==> config.mk <==
export PLATFORM = ihp-sg13g2
export DESIGN_NAME = obi_master_pipe_flat
export DESIGN_NICKNAME = d
export VERILOG_FILES = /design/src/rtl/obi_master_pipe_pkg.sv /design/src/rtl/obi_master_pipe_if.sv /design/src/rtl/obi_master_pipe_rsp_fifo.sv /design/src/rtl/obi_master_pipe.sv /design/src/flat_wrapper.sv
export SDC_FILE = /design/constraint.sdc
export NUM_CORES = 1
export LEC_CHECK = 0
export BUFFER_PORTS_ARGS = -buffer_cell sg13g2_buf_2
export CORE_MARGIN = 20
export CORE_UTILIZATION = 60
export CTS_CLUSTER_SIZE = 6
export DETAILED_ROUTE_END_ITERATION = 8
export HOLD_SLACK_MARGIN = 0.15
export PLACE_DENSITY = 0.88
export SLEW_MARGIN = 20
export SYNTH_ARGS = -nofsm -noshare
export SYNTH_HDL_FRONTEND = slang
export SYNTH_HIERARCHICAL = 1
export SYNTH_SLANG_ARGS = --single-unit
==> constraint.sdc <==
create_clock -name clk_i -period 7.6 [get_ports clk_i]
set_input_delay 1.14 -clock clk_i [delete_from_list [all_inputs] [get_ports clk_i]]
set_output_delay 1.14 -clock clk_i [all_outputs]
set_load 0.02 [all_outputs]
==> src/rtl/obi_master_pipe_pkg.sv <==
// Shared types for obi_master_pipe: A-phase state encoding, response tag layout
// and small helper functions.
package obi_master_pkg;

   typedef enum logic [0:0] {
      A_IDLE = 1'b0,
      A_REQ  = 1'b1
   } a_state_e;

   // The data-width-dependent part of a response is added by a module-level typedef.
   typedef struct packed {
      logic err;
      logic we;
   } rsp_tag_t;

   localparam int unsigned ERR_CNT_W = 8;

   function automatic logic [ERR_CNT_W-1:0] sat_inc8(input logic [ERR_CNT_W-1:0] v);
      return (v == 8'hFF) ? v : v + 8'd1;
   endfunction

   function automatic int unsigned ptr_w(input int unsigned depth);
      return (depth > 32'd1) ? $clog2(depth) : 32'd1;
   endfunction

endpackage

==> src/rtl/obi_master_pipe_if.sv <==
// OBI A/R channel bundle between obi_master_pipe (master) and the bus (slave).
interface obi_master_pipe_if #(
   parameter int unsigned ADDR_WIDTH = 32,
   parameter int unsigned DATA_WIDTH = 32
);
   logic                    req;
   logic                    gnt;
   logic [ADDR_WIDTH-1:0]   addr;
   logic                    we;
   logic [DATA_WIDTH/8-1:0] be;
   logic [DATA_WIDTH-1:0]   wdata;
   logic                    rvalid;
   logic                    rready;
   logic [DATA_WIDTH-1:0]   rdata;
   logic                    err;

   modport master (
      output req, addr, we, be, wdata, rready,
      input  gnt, rvalid, rdata, err
   );

   modport slave (
      input  req, addr, we, be, wdata, rready,
      output gnt, rvalid, rdata, err
   );
endinterface

==> src/rtl/obi_master_pipe_rsp_fifo.sv <==
// obi_rsp_fifo: first-word fall-through in-order FIFO; a push on a full FIFO is
// accepted when a pop happens in the same cycle.
module obi_rsp_fifo
   import obi_master_pkg::*;
#(
   parameter int unsigned WIDTH = 8,
   parameter int unsigned DEPTH = 4
) (
   input  logic             clk_i,
   input  logic             reset_i,
   input  logic             push_i,
   input  logic [WIDTH-1:0] wdata_i,
   input  logic             pop_i,
   output logic [WIDTH-1:0] rdata_o,
   output logic             empty_o
);
   localparam int unsigned PW = ptr_w(DEPTH);
   localparam int unsigned CW = $clog2(DEPTH + 1);

   logic [WIDTH-1:0] mem_q [DEPTH];
   logic [PW-1:0]    wptr_q;
   logic [PW-1:0]    rptr_q;
   logic [CW-1:0]    count_q;
   logic             do_push_s;
   logic             do_pop_s;

   function automatic logic [PW-1:0] next_ptr(input logic [PW-1:0] p);
      return (p == PW'(DEPTH - 1)) ? {PW{1'b0}} : p + {{(PW-1){1'b0}}, 1'b1};
   endfunction

   assign do_pop_s  = pop_i && (count_q != {CW{1'b0}});
   assign do_push_s = push_i && ((count_q != CW'(DEPTH)) || do_pop_s);
   assign rdata_o   = mem_q[rptr_q];
   assign empty_o   = (count_q == {CW{1'b0}});

   // Storage, pointers and occupancy.
   always_ff @(posedge clk_i or posedge reset_i) begin
      if (reset_i) begin
         for (int i = 0; i < int'(DEPTH); i++) begin
            mem_q[i] <= {WIDTH{1'b0}};
         end
         wptr_q  <= {PW{1'b0}};
         rptr_q  <= {PW{1'b0}};
         count_q <= {CW{1'b0}};
      end else begin
         if (do_push_s) begin
            mem_q[wptr_q] <= wdata_i;
            wptr_q        <= next_ptr(wptr_q);
         end
         if (do_pop_s) begin
            rptr_q <= next_ptr(rptr_q);
         end
         case ({do_push_s, do_pop_s})
            2'b10:   count_q <= count_q + {{(CW-1){1'b0}}, 1'b1};
            2'b01:   count_q <= count_q - {{(CW-1){1'b0}}, 1'b1};
            default: count_q <= count_q;
         endcase
      end
   end
endmodule

==> src/rtl/obi_master_pipe.sv <==
// obi_master_pipe: pipelined OBI master with one-entry A-phase buffer, credit
// counter and in-order response FIFO. Optional: OBI_MASTER_PIPE_ERRCNT_EN adds err_cnt_o.
module obi_master_pipe
   import obi_master_pkg::*;
#(
   parameter int unsigned ADDR_WIDTH = 32,
   parameter int unsigned DATA_WIDTH = 32,
   parameter int unsigned MAX_OUTST  = 4
) (
   input  logic                    clk_i,
   input  logic                    reset_i,
   input  logic                    cmd_req_i,
   output logic                    cmd_gnt_o,
   input  logic                    cmd_we_i,
   input  logic [ADDR_WIDTH-1:0]   cmd_addr_i,
   input  logic [DATA_WIDTH/8-1:0] cmd_be_i,
   input  logic [DATA_WIDTH-1:0]   cmd_wdata_i,
   output logic                    rsp_valid_o,
   input  logic                    rsp_ready_i,
   output logic [DATA_WIDTH-1:0]   rsp_rdata_o,
   output logic                    rsp_err_o,
   output logic                    rsp_we_o,
   obi_master_pipe_if.master       obi,
`ifdef OBI_MASTER_PIPE_ERRCNT_EN
   output logic [ERR_CNT_W-1:0]    err_cnt_o,
`endif
   output logic                    spurious_o
);
   localparam int unsigned CNT_W = $clog2(MAX_OUTST + 1);
   localparam int unsigned BE_W  = DATA_WIDTH / 8;

   typedef struct packed {
      logic [DATA_WIDTH-1:0] rdata;
      rsp_tag_t              tag;
   } rsp_t;

   a_state_e              state_q;
   logic [ADDR_WIDTH-1:0] addr_q;
   logic                  we_q;
   logic [BE_W-1:0]       be_q;
   logic [DATA_WIDTH-1:0] wdata_q;
   logic [CNT_W-1:0]      cnt_q;
   logic [CNT_W-1:0]      cnt_d;
   logic                  rready_q;
   logic                  spurious_q;

   logic accept_s;
   logic a_gnt_s;
   logic pop_s;
   logic r_beat_s;
   logic r_spur_s;
   logic tag_we_s;
   logic tag_empty_s;
   logic rsp_empty_s;
   rsp_t rsp_push_s;
   rsp_t rsp_head_s;

   assign cmd_gnt_o = ((state_q == A_IDLE) || obi.gnt) && (cnt_q < CNT_W'(MAX_OUTST));
   assign accept_s  = cmd_req_i && cmd_gnt_o;
   assign a_gnt_s   = (state_q == A_REQ) && obi.gnt;
   assign pop_s     = rsp_valid_o && rsp_ready_i;

   // A beat only counts if a granted command is still waiting for its answer.
   assign r_beat_s = obi.rvalid && rready_q && !tag_empty_s;
   assign r_spur_s = obi.rvalid && rready_q && tag_empty_s;

   assign obi.req    = (state_q == A_REQ);
   assign obi.addr   = addr_q;
   assign obi.we     = we_q;
   assign obi.be     = be_q;
   assign obi.wdata  = wdata_q;
   assign obi.rready = rready_q;

   assign rsp_valid_o = !rsp_empty_s;
   assign rsp_rdata_o = rsp_head_s.rdata;
   assign rsp_err_o   = rsp_head_s.tag.err;
   assign rsp_we_o    = rsp_head_s.tag.we;
   assign spurious_o  = spurious_q;

   // Credit count: accepted commands whose response has not yet been popped.
   always_comb begin
      cnt_d = cnt_q;
      case ({accept_s, pop_s})
         2'b10:   cnt_d = cnt_q + {{(CNT_W-1){1'b0}}, 1'b1};
         2'b01:   cnt_d = cnt_q - {{(CNT_W-1){1'b0}}, 1'b1};
         default: cnt_d = cnt_q;
      endcase
   end

   // Response record; write responses never carry bus data.
   always_comb begin
      rsp_push_s         = '{rdata: {DATA_WIDTH{1'b0}}, tag: '{err: 1'b0, we: 1'b0}};
      rsp_push_s.tag.err = obi.err;
      rsp_push_s.tag.we  = tag_we_s;
      if (tag_we_s) begin
         rsp_push_s.rdata = {DATA_WIDTH{1'b0}};
      end else begin
         rsp_push_s.rdata = obi.rdata;
      end
   end

   // A-phase FSM and command buffer; buffer holds until the bus grants it.
   always_ff @(posedge clk_i or posedge reset_i) begin
      if (reset_i) begin
         state_q <= A_IDLE;
         addr_q  <= {ADDR_WIDTH{1'b0}};
         we_q    <= 1'b0;
         be_q    <= {BE_W{1'b0}};
         wdata_q <= {DATA_WIDTH{1'b0}};
      end else begin
         if (accept_s) begin
            addr_q  <= cmd_addr_i;
            we_q    <= cmd_we_i;
            be_q    <= cmd_be_i;
            wdata_q <= cmd_wdata_i;
         end
         case (state_q)
            A_IDLE:  state_q <= accept_s ? A_REQ : A_IDLE;
            A_REQ:   state_q <= (accept_s || !obi.gnt) ? A_REQ : A_IDLE;
            default: state_q <= A_IDLE;
         endcase
      end
   end

   // Credit counter, R-channel ready and sticky spurious flag.
   always_ff @(posedge clk_i or posedge reset_i) begin
      if (reset_i) begin
         cnt_q      <= {CNT_W{1'b0}};
         rready_q   <= 1'b0;
         spurious_q <= 1'b0;
      end else begin
         cnt_q      <= cnt_d;
         rready_q   <= 1'b1;
         spurious_q <= spurious_q || r_spur_s;
      end
   end

`ifdef OBI_MASTER_PIPE_ERRCNT_EN
   logic [ERR_CNT_W-1:0] err_cnt_q;

   // Saturating count of error responses.
   always_ff @(posedge clk_i or posedge reset_i) begin
      if (reset_i) begin
         err_cnt_q <= {ERR_CNT_W{1'b0}};
      end else if (r_beat_s && obi.err) begin
         err_cnt_q <= sat_inc8(err_cnt_q);
      end else begin
         err_cnt_q <= err_cnt_q;
      end
   end

   assign err_cnt_o = err_cnt_q;
`endif

   obi_rsp_fifo #(
      .WIDTH (1),
      .DEPTH (MAX_OUTST)
   ) u_tag_q (
      .clk_i   (clk_i),
      .reset_i (reset_i),
      .push_i  (a_gnt_s),
      .wdata_i (we_q),
      .pop_i   (r_beat_s),
      .rdata_o (tag_we_s),
      .empty_o (tag_empty_s)
   );

   obi_rsp_fifo #(
      .WIDTH ($bits(rsp_t)),
      .DEPTH (MAX_OUTST)
   ) u_rsp_fifo (
      .clk_i   (clk_i),
      .reset_i (reset_i),
      .push_i  (r_beat_s),
      .wdata_i (rsp_push_s),
      .pop_i   (pop_s),
      .rdata_o (rsp_head_s),
      .empty_o (rsp_empty_s)
   );
endmodule
==> src/flat_wrapper.sv <==
// flat-port wrapper written by rule: the top's interface ports become plain ports
module obi_master_pipe_flat import obi_master_pkg::*;
#(
   parameter int unsigned ADDR_WIDTH = 32,
   parameter int unsigned DATA_WIDTH = 32,
   parameter int unsigned MAX_OUTST  = 4
)
  (clk_i, reset_i, cmd_req_i, cmd_gnt_o, cmd_we_i, cmd_addr_i, cmd_be_i, cmd_wdata_i, rsp_valid_o, rsp_ready_i, rsp_rdata_o, rsp_err_o, rsp_we_o, spurious_o, obi_req, obi_addr, obi_we, obi_be, obi_wdata, obi_rready, obi_gnt, obi_rvalid, obi_rdata, obi_err);
  obi_master_pipe_if #(.ADDR_WIDTH(ADDR_WIDTH), .DATA_WIDTH(DATA_WIDTH)) obi_i ();
  input  logic clk_i;
  input  logic reset_i;
  input  logic cmd_req_i;
  output logic cmd_gnt_o;
  input  logic cmd_we_i;
  input  logic [ADDR_WIDTH-1:0] cmd_addr_i;
  input  logic [DATA_WIDTH/8-1:0] cmd_be_i;
  input  logic [DATA_WIDTH-1:0] cmd_wdata_i;
  output logic rsp_valid_o;
  input  logic rsp_ready_i;
  output logic [DATA_WIDTH-1:0] rsp_rdata_o;
  output logic rsp_err_o;
  output logic rsp_we_o;
  output logic spurious_o;
  output wire logic [$bits(obi_i.req)-1:0] obi_req;
  output wire logic [$bits(obi_i.addr)-1:0] obi_addr;
  output wire logic [$bits(obi_i.we)-1:0] obi_we;
  output wire logic [$bits(obi_i.be)-1:0] obi_be;
  output wire logic [$bits(obi_i.wdata)-1:0] obi_wdata;
  output wire logic [$bits(obi_i.rready)-1:0] obi_rready;
  input wire logic [$bits(obi_i.gnt)-1:0] obi_gnt;
  input wire logic [$bits(obi_i.rvalid)-1:0] obi_rvalid;
  input wire logic [$bits(obi_i.rdata)-1:0] obi_rdata;
  input wire logic [$bits(obi_i.err)-1:0] obi_err;
  assign obi_req = obi_i.req;
  assign obi_addr = obi_i.addr;
  assign obi_we = obi_i.we;
  assign obi_be = obi_i.be;
  assign obi_wdata = obi_i.wdata;
  assign obi_rready = obi_i.rready;
  assign obi_i.gnt = obi_gnt;
  assign obi_i.rvalid = obi_rvalid;
  assign obi_i.rdata = obi_rdata;
  assign obi_i.err = obi_err;
  obi_master_pipe #(.ADDR_WIDTH(ADDR_WIDTH), .DATA_WIDTH(DATA_WIDTH), .MAX_OUTST(MAX_OUTST)) u_core (.clk_i(clk_i), .reset_i(reset_i), .cmd_req_i(cmd_req_i), .cmd_gnt_o(cmd_gnt_o), .cmd_we_i(cmd_we_i), .cmd_addr_i(cmd_addr_i), .cmd_be_i(cmd_be_i), .cmd_wdata_i(cmd_wdata_i), .rsp_valid_o(rsp_valid_o), .rsp_ready_i(rsp_ready_i), .rsp_rdata_o(rsp_rdata_o), .rsp_err_o(rsp_err_o), .rsp_we_o(rsp_we_o), .obi(obi_i), .spurious_o(spurious_o));
endmodule
==> out/metrics.yaml, run 1 <==
floorplanning:
  chipWidth_um: 216.7
  rows: 46
  io_pins: 216
  die_h_um: 216.7
  tapCellCount: 0
  core_mm2: 0.03063
  start_util: 0.6118
  fp.dieArea_mm2: 0.04697
min_path:
  min_path_type: "register to register"
  hp-start: "u_core/u_tag_q/rptr_q[1]"
  holdPathStages: 1
  hold_path_end: "u_core/u_tag_q/rptr_q[1]"
worst_setup_path:
  r2r_slack_ps: 5350
  rr_endpoint: "u_core/u_rsp_fifo/mem_q[132]"
  cp_max_fo: 8
  r2r-start: "u_core/u_rsp_fifo/count_q[0]"
  startpoint_type: "register"
  crit_type: "register to primary output"
  crit_chain: "buf_1 > buf_1 > buf_1 > mux4_1 > buf_2"
  cpMostUsedCell: "buf_1"
  required_ps: 6460
  reg2reg_depth: 9
  max_stage_delay_ps: 420
  cp.arrival_ps: 2160
  critPathSlowestCell: "buf_1"
  critPathCaptureType: "primary output"
grt:
  grt_overflow: 0
  use_metal2: 0.2122
  grt_pass1_wl_um: 51290
  first_global_vias: 7001
  top_usage_layer: "Metal2"
  grtUsageTotal: 0.09513
  use_metal3: 0.1710
  grt_use_metal4: 0.001121
  antenna_found_initial: 0
  grt_start_max_net_pins: 9
timing:
  worst_slew_pin_slew_ps: 637.1
  finalHoldViolCount: 0
  fin_skew_ps: 12.24
  max_slew_margin: 0.7459
  drv_fanout: 0
  setup_violations: 0
  timing.final.crit_share: 0.4344
  fin_setup_tns_ps: 0
  whs_ps: 282.5
  drv_slew: 0
  rsz0062_at_grt: "no"
  timing.fmax_ghz: 0.3029
  min_period_ps: 3302
clock_network:
  cts_tree: "built"
  ctsHoldBuffers: 0
  cts_resized: 0
  clockBufferDepth: 3
  clk_pin_slew_ps: 20
  clock_latency_ps: 310
  numCtsBuffers: 48
  cts_root_buffer: "buf_8"
  clock_sinks: 229
  cts_setup_buffers: 0
  cts.htree.levels: 3
pwr:
  power_density_mw_per_mm2: 239.7
  pwr-share-comb: 0.276
  switching_power_mw: 1.306
  vdd_drop_max_mv: 2.008
  switching_share: 0.2445
  internal_power_mw: 4.035
  sequentialPowerShare: 0.493
  p_clk_frac: 0.231
  leakage_nw: 735.7
yosys:
  ys_seq_area_frac: 0.5986
  netlist_instances: 656
  syn_area_per_cell_um2: 28.57
  synth_top_area_frac: 0.5986
  synth_top_area_cell: "dfrbpq_1"
  synth_cell_types: 33
  ys.warnings.count: 6
  synth_seq_cells: 229
  synth_area_mm2: 0.01874
  postSynthNetCount: 764
  synth_flop_cell: "dfrbpq_1"
  synth_area_leaders: "dfrbpq_1 (60%), mux2_1 (20%), mux4_1 (7.1%)"
routing:
  num_vias: 6211
  wl_metal4_um: 492
  drt-vias-per-instance: 6.456
  ant_nets: 0
  routedWlPerCell_um: 35.47
  routed_wl_um: 34130
  dr.pass1.iters: 4
  wl_metal2_um: 16350
  drc: 0
  wl_metal3_um: 17290
  drt_iter0_markers: 265
finish:
  fin_util: 0.7275
  antenna_cells: 0
  fillers: 1123
  area_delta_synth_final_pct: 18.91
  layout-drive-gt1-share: 0.2848
  final_nets: 1069
place:
  port_buffers: 215
  place.gp.congestion: 0.6474
  dp_hpwl_um: 25200
flow_run:
  maxCapViolCount: 0
run_status:
  status: "completed"
## per-stage QoR
| stage | worst slack, ps | cells | total power [mW] | instance area (um2) |
|---|---|---|---|---|
| final | 4298 | 962 | 5.342 | 22280 |
| after global routing | 4180 | 962 | 5.539 | 22280 |
| after CTS | 4287 | 962 | 5.360 | 22280 |
| after detailed placement | 4620 | 911 | 4.104 | 20240 |
| after global placement | 4658 | 911 | 4.071 | 20240 |
| after floorplan | 3813 | 656 | 3.647 | 18740 |
## cells in the final DEF (no fill, tap or decap)
cell and n:
and4_2 1, nand2_2 1, nand3_1 7, or2_1 2
a21oi_2 1, a21oi_1 4, xnor2_1 10, nor2_2 2
buf_1 83, mux2_2 3, and2_1 3, inv_1 12
o21ai_1 5, nand4_1 8, nor4_1 1, mux2_1 207
nor2_1 7, nand2b_1 7, nand3b_1 5, tiehi 1
dfrbpq_1 229, inv_4 1, xor2_1 2, and4_1 2
nand2_1 12, mux4_1 35, buf_16 40, buf_8 9
buf_2 215, a22oi_1 2, nor2b_1 38, nor3_1 6
nor2b_2 1
## cell type report
cell class,instances,area (um2),area share
tie,1,7.258,0.0003257
clock inverter,2,16.33,0.0007328
multi-input combinational,372,6403,0.2873
clock buffer,49,2027,0.09095
sequential,229,11220,0.5034
inverter,11,59.88,0.002687
timing repair buffer,298,2553,0.1146
## cells in the mapped netlist, drive strengths merged (3+ instances only)
master,number
buf,43
inv,11
nor2,9
mux2,210
nand2b,7
nand3b,5
dfrbpq,229
nand4,8
nor2b,39
mux4,35
nand2,13
xnor2,10
o21ai,5
a21oi,5
nor3,6
nand3,7
and2,3
and4,3
## sequential cells by signal, indices dropped and copies added, names as in the netlist
register,count
u_core/u_rsp_fifo/mem_q,136
u_core/obi.addr,32
u_core/obi.wdata,32
u_core/obi.be,4
u_core/u_tag_q/mem_q,4
u_core/cnt_q,3
u_core/u_rsp_fifo/count_q,3
u_core/u_tag_q/count_q,3
u_core/u_rsp_fifo/rptr_q,2
u_core/u_rsp_fifo/wptr_q,2
u_core/u_tag_q/rptr_q,2
u_core/u_tag_q/wptr_q,2
u_core/obi.req,1
u_core/obi.rready,1
u_core/obi.we,1
u_core/spurious_o,1
## critical path, delay by kind of cell, from the launching register on
kind	cells	cell delay (ps)
muxes	1	330
buffers and inverters	4	1260
DFF	1	270
## kinds of logic after synthesis
group           synth area share
other cells            0.0003873
simple gates             0.05131
buf+inv                  0.05935
xor+xnor                0.009294
flops                     0.5986
compound gates          0.006289
mux                       0.2748
## worst max path at each step
| stage | from | endpoint | cells past startpoint |
|---|---|---|---|
| 3_3_place_gp | u_core/u_rsp_fifo/rptr_q[0] | rsp_rdata_o[5] | 5 |
| 5_1_grt | u_core/u_rsp_fifo/rptr_q[0] | rsp_rdata_o[10] | 5 |
| 2_1_floorplan | reset_i | u_core/u_rsp_fifo/count_q[0] | 1 |
| 4_1_cts | u_core/u_rsp_fifo/rptr_q[0] | rsp_rdata_o[10] | 5 |
| 3_5_place_dp | u_core/u_rsp_fifo/rptr_q[0] | rsp_rdata_o[10] | 5 |
| 6_report | u_core/u_rsp_fifo/rptr_q[0] | rsp_rdata_o[10] | 5 |
## layer usage
metal   part of all wire  up-vias
Metal1                 -     3193
Metal3              0.51       70
Metal5                 0        -
Metal4             0.014        0
Metal2              0.48     2948
## power by group through the flow
stage / Sequential, mW / Combinational (mW) / Clock, mW
after detailed placement: 2.63 / 1.47 / 0
after floorplan: 2.67 / 0.976 / 0
final: 2.63 / 1.47 / 1.24
after CTS: 2.64 / 1.48 / 1.24
after global routing: 2.68 / 1.57 / 1.29
after global placement: 2.63 / 1.44 / 0
Note: power is estimated with default switching activity, not from simulation.
==> run 2: changes to the inputs <==
- CORE_UTILIZATION: 60 -> 55
- PLACE_DENSITY: 0.88 -> 0.82
- clock period: 7.6 -> 3.3 ns (I/O delays scaled with it)
==> out/metrics.yaml, run 2 (synthesis gave the netlist of run 1 again) <==
worst_setup_path:
  critPathSlowestCell: "buf_1"
  cpMostUsedCell: "buf_1"
  crit_buf_inv: 3
  startpoint_type: "register"
  cp.arrival_ps: 1620
  cp_max_fo: 8
  reg2reg_depth: 10
  crit_type: "register to primary output"
  crit_family: "buffers and inverters"
  required_ps: 2800
  crit_chain: "buf_1 > buf_1 > mux4_1 > buf_2"
  max_stage_delay_ps: 400
  path_depth: 4
  critPathCaptureType: "primary output"
routing:
  drc: 0
  dr.pass1.iters: 4
  wl_metal3_um: 17300
  drt_iter0_markers: 300
  routedWlPerCell_um: 34.42
  drt-vias-per-instance: 6.347
  routed_wl_um: 33150
  wl_metal4_um: 345
  num_vias: 6112
  wl_metal2_um: 15500
  ant_nets: 0
timing:
  finalHoldViolCount: 0
  timing.final.crit_share: 0.6401
  drv_slew: 0
  setup_violations: 0
  min_period_ps: 2112
  worst_slew_pin_slew_ps: 417.6
  rsz0062_at_grt: "no"
  drv_fanout: 0
  timing.fmax_ghz: 0.4734
  max_slew_margin: 0.8335
  fin_ws_ps: 1188
  fin_skew_ps: 8.281
  fin_setup_tns_ps: 0
clock_network:
  cts_root_buffer: "buf_8"
  clk_pin_slew_ps: 20
  cts_resized: 0
  cts.htree.levels: 3
  clock_latency_ps: 300
  clockBufferDepth: 3
  cts_setup_buffers: 0
  ctsHoldBuffers: 0
  cts_tree: "built"
  numCtsBuffers: 48
  clock_sinks: 229
floorplanning:
  fp.dieArea_mm2: 0.05044
  rows: 48
  io_pins: 216
  start_util: 0.5604
  die_h_um: 224.6
  core_mm2: 0.03344
  tapCellCount: 0
  chipWidth_um: 224.6
pwr:
  switching_share: 0.2404
  sequentialPowerShare: 0.494
  power_density_mw_per_mm2: 548.9
  p_clk_frac: 0.230
  vdd_drop_max_mv: 4.668
  leakage_nw: 906.4
  switching_power_mw: 2.942
  internal_power_mw: 9.294
  pwr-share-comb: 0.276
grt:
  grtUsageTotal: 0.08651
  antenna_found_initial: 0
  grt_overflow: 0
  grt_start_max_net_pins: 9
  first_global_vias: 6852
  grt_pass1_wl_um: 50570
finish:
  antenna_cells: 0
  largest-register: "u_core/u_rsp_fifo/mem_q"
  final_cell_mix: "dfrbpq_1 (229), buf_2 (216), mux2_1 (207)"
  fillers: 1369
  final_common_cell: "dfrbpq_1"
  fin_area_mm2: 0.02229
  layout-drive-gt1-share: 0.2856
  final_nets: 1070
  largest_reg_flops: 136
  area_delta_synth_final_pct: 18.96
place:
  place.gp.congestion: 0.6436
  port_buffers: 215
  place_area_mm2: 0.02025
  dp_slack_ps: 1212
  dp_hpwl_um: 25280
flow_run:
  maxCapViolCount: 0
min_path:
  min_path_type: "register to register"
  holdPathStages: 1
run_status:
  status: "completed"
run 2: per-stage QoR:
step | hold WS (ps) | util | instances | total power [mW]
floorplan | 267.8 | - | 656 | 8.398
global placement | 274.0 | 0.6055 | 912 | 9.392
detailed placement | 273.1 | 0.6055 | 912 | 9.453
CTS | 279.2 | 0.6666 | 963 | 12.31
global route | 293.3 | 0.6666 | 963 | 12.72
finish | 276.6 | 0.6666 | 963 | 12.24
run 2: worst paths after layout:
| kind | slack, ps | endpoint | startpoint |
|---|---|---|---|
| min | 280 | u_core/spurious_o | u_core/spurious_o |
| min reg2reg | 280 | u_core/spurious_o | u_core/spurious_o |
| max in group asynchronous | 1840 | u_core/u_rsp_fifo/mem_q[87] | reset_i |
| max | 1190 | rsp_rdata_o[31] | u_core/u_rsp_fifo/rptr_q[0] |
| max reg2reg | 1250 | u_core/u_rsp_fifo/mem_q[132] | u_core/u_rsp_fifo/count_q[0] |
| min in group asynchronous | 470 | u_core/u_tag_q/wptr_q[1] | reset_i |
run 2: per-layer routing:
| layer | up-vias | share of wire | global-route usage |
|---|---|---|---|
| Metal5 | - | 0 | 0 |
| Metal4 | 0 | 0.010 | 0.0004326 |
| Metal3 | 65 | 0.52 | 0.1597 |
| Metal2 | 2848 | 0.47 | 0.1883 |
| Metal1 | 3199 | - | - |
run 2: cell type report:
| type | count | area (um2) | share of cell area |
|---|---|---|---|
| Clock buffer | 49 | 2027 | 0.09091 |
| Clock inverter | 2 | 16.33 | 0.0007325 |
| Inverter | 11 | 59.88 | 0.002686 |
| Multi-Input combinational cell | 372 | 6403 | 0.2872 |
| Sequential cell | 229 | 11220 | 0.5032 |
| Tie cell | 1 | 7.258 | 0.0003255 |
| Timing Repair Buffer | 299 | 2562 | 0.1149 |
run 2: power by group through the flow:
stage	Clock, mW	Sequential [mW]	Combinational (mW)
finish	2.82	6.05	3.37
global route	2.95	6.16	3.62
CTS	2.84	6.06	3.41
detailed placement	0	6.06	3.39
global placement	0	6.05	3.34
floorplan	0	6.15	2.25
run 2: worst reg2reg max path, stage delays in order, from the launching register on:
cell,delay (ps)
dfrbpq_1,240
nor3_1,240
nand2b_1,180
inv_1,100
nor2b_2,80
nand2_2,80
nand4_1,60
buf_1,190
buf_1,230
buf_1,290
mux2_2,240
==> run 3: changes to the inputs <==
- ABC_AREA: default -> 1
- CORE_UTILIZATION: 55 -> 50
- PLACE_DENSITY: 0.82 -> 0.78
- clock period: 3.3 -> 1.7 ns (I/O delays scaled with it)
==> out/metrics.yaml, run 3 <==
finish:
  fillers: 1647
  fin_area_mm2: 0.02405
  layout-drive-gt1-share: 0.2156
  multi_input_area_mm2: 0.006198
  final_common_cell: "nand2_1"
  fin_util: 0.6595
  stdcell_count: 1419
  final_nets: 1526
  antenna_cells: 0
  final_cell_mix: "nand2_1 (236), buf_2 (233), dfrbpq_1 (229)"
  seq_area_mm2: 0.01122
  largest-register: "u_core/u_rsp_fifo/mem_q"
  largest_reg_flops: 136
  area_delta_synth_final_pct: 28.59
grt:
  grtUsageTotal: 0.09940
  grt_start_max_net_pins: 9
  first_global_vias: 9019
  grt_pass1_wl_um: 63380
  grt_overflow: 0
  antenna_found_initial: 0
yosys:
  netlist_instances: 1004
  postSynthNetCount: 1112
  synth_cell_types: 25
  synth_seq_cells: 229
  synth_top_area_cell: "dfrbpq_1"
  synth_area_mm2: 0.01870
  synth_area_leaders: "dfrbpq_1 (60%), nand2_1 (9.2%), o21ai_1 (6.8%)"
  syn_area_per_cell_um2: 18.63
  synth_top_area_frac: 0.5999
  ys.warnings.count: 6
  synth_most_common_cell: "nand2_1"
  synth_commonest_cells: "nand2_1 (236), dfrbpq_1 (229), o21ai_1 (141)"
  ys_seq_area_frac: 0.5999
  synth_flop_cell: "dfrbpq_1"
worst_setup_path:
  required_ps: 1440
  r2r_slack_ps: 220
  cp.arrival_ps: 1330
  r2r-start: "u_core/u_rsp_fifo/count_q[0]"
  rr_endpoint: "u_core/u_rsp_fifo/mem_q[26]"
  critPathCaptureType: "primary output"
  crit_type: "register to primary output"
  cp-endpoint: "rsp_rdata_o[1]"
  crit_start: "u_core/u_rsp_fifo/rptr_q[0]"
  cp_max_fo: 8
  startpoint_type: "register"
  reg2reg_depth: 12
timing:
  min_period_ps: 1580
  drv_slew: 0
  setup_violations: 0
  fin_setup_tns_ps: 0
  fin_ws_ps: 119.5
  max_slew_margin: 0.8922
  timing.fmax_ghz: 0.6327
  worst_slew_pin_slew_ps: 270.2
  drv_fanout: 0
  fin_skew_ps: 12.49
  whs_ps: 178.3
  timing.final.crit_share: 0.9297
  finalHoldViolCount: 0
  rsz0062_at_grt: "no"
pwr:
  switching_power_mw: 6.843
  internal_power_mw: 17.14
  p_clk_frac: 0.231
  vdd_drop_max_mv: 21.34
  pwr-share-comb: 0.284
  finalPower_mw: 23.98
  power_density_mw_per_mm2: 997.1
  leakage_nw: 988.2
  switching_share: 0.2854
  sequentialPowerShare: 0.485
routing:
  routed_wl_um: 41680
  routedWlPerCell_um: 29.37
  drt_iter0_markers: 405
  ant_nets: 0
  drt-vias-per-instance: 5.944
  dr.pass1.iters: 4
  num_vias: 8435
  drc: 0
floorplanning:
  rows: 50
  chipWidth_um: 233.4
  start_util: 0.5128
  fp.dieArea_mm2: 0.05448
  io_pins: 216
  core_mm2: 0.03647
  die_h_um: 233.4
  tapCellCount: 0
place:
  dp_cells: 1299
  place.gp.congestion: 0.6379
  place_area_mm2: 0.02087
  dp_hpwl_um: 28560
  port_buffers: 215
  dp_slack_ps: 215.7
clock_network:
  cts.htree.levels: 3
  clockBufferDepth: 3
  cts_tree: "built"
  clk_pin_slew_ps: 20
  cts_root_buffer: "buf_8"
  clock_sinks: 229
  numCtsBuffers: 48
  clock_latency_ps: 300
run_status:
  status: "completed"
min_path:
  hp-start: "obi_gnt"
  min_path_type: "input pin to register"
flow_run:
  maxCapViolCount: 0
[run 3: critical path, stage by stage, from the launching register on]
cell,delay (ps)
dfrbpq_1,210
buf_1,150
buf_1,150
buf_2,150
a21oi_1,80
a22oi_1,140
buf_2,140
[run 3: layout make-up]
cell class	instances	area share
clock buffers	49	0.08427
clock inverters	2	0.0006790
inverters	66	0.01569
multi-input cells	642	0.2577
flip-flops and latches	229	0.4665
tie cells	1	0.0003018
repair buffers	430	0.1749
[run 3: timing repair]
action	4_1_cts	5_1_grt
endpoints found under the hold margin	69	0
setup buffers	0	0
resized for setup	0	4
endpoints found under the setup margin	0	7
hold buffers	69	0
[run 3: power groups by stage]
stage / Clock [mW] / Combinational, mW / Sequential, mW
after floorplan: 0 / 3.85 / 11.8
after global placement: 0 / 6.39 / 11.5
final: 5.54 / 6.81 / 11.6
after detailed placement: 0 / 6.58 / 11.6
after global routing: 5.76 / 7.47 / 11.8
after CTS: 5.54 / 6.70 / 11.5
[run 3: logic make-up after synthesis]
logic type,count (synthesis),share of synthesized area
flip-flops,229,0.5999
buffers and inverters,132,0.06840
other,1,0.0003881
multiplexers,69,0.06694
AO/OA/AOI/OAI,253,0.1269
XOR/XNOR,16,0.01242
AND/OR/NAND/NOR,304,0.1251
[run 3: per-layer routing]
metal | track usage | vias up | routed length, um
Metal1 | - | 4361 | -
Metal2 | 0.2296 | 3925 | 20610
Metal3 | 0.1720 | 146 | 20310
Metal4 | 0.001922 | 3 | 743
Metal5 | 0 | - | 22
[run 3: how the worst min path moves through the flow]
stage | cells after the start | slack (ps) | end
CTS | 4 | 160 | u_core/obi.req
finish | 4 | 180 | u_core/obi.req
floorplan | 2 | 270 | u_core/u_rsp_fifo/mem_q[100]
global placement | 1 | 270 | u_core/spurious_o
detailed placement | 2 | 280 | u_core/u_rsp_fifo/mem_q[113]
global route | 4 | 170 | u_core/obi.req
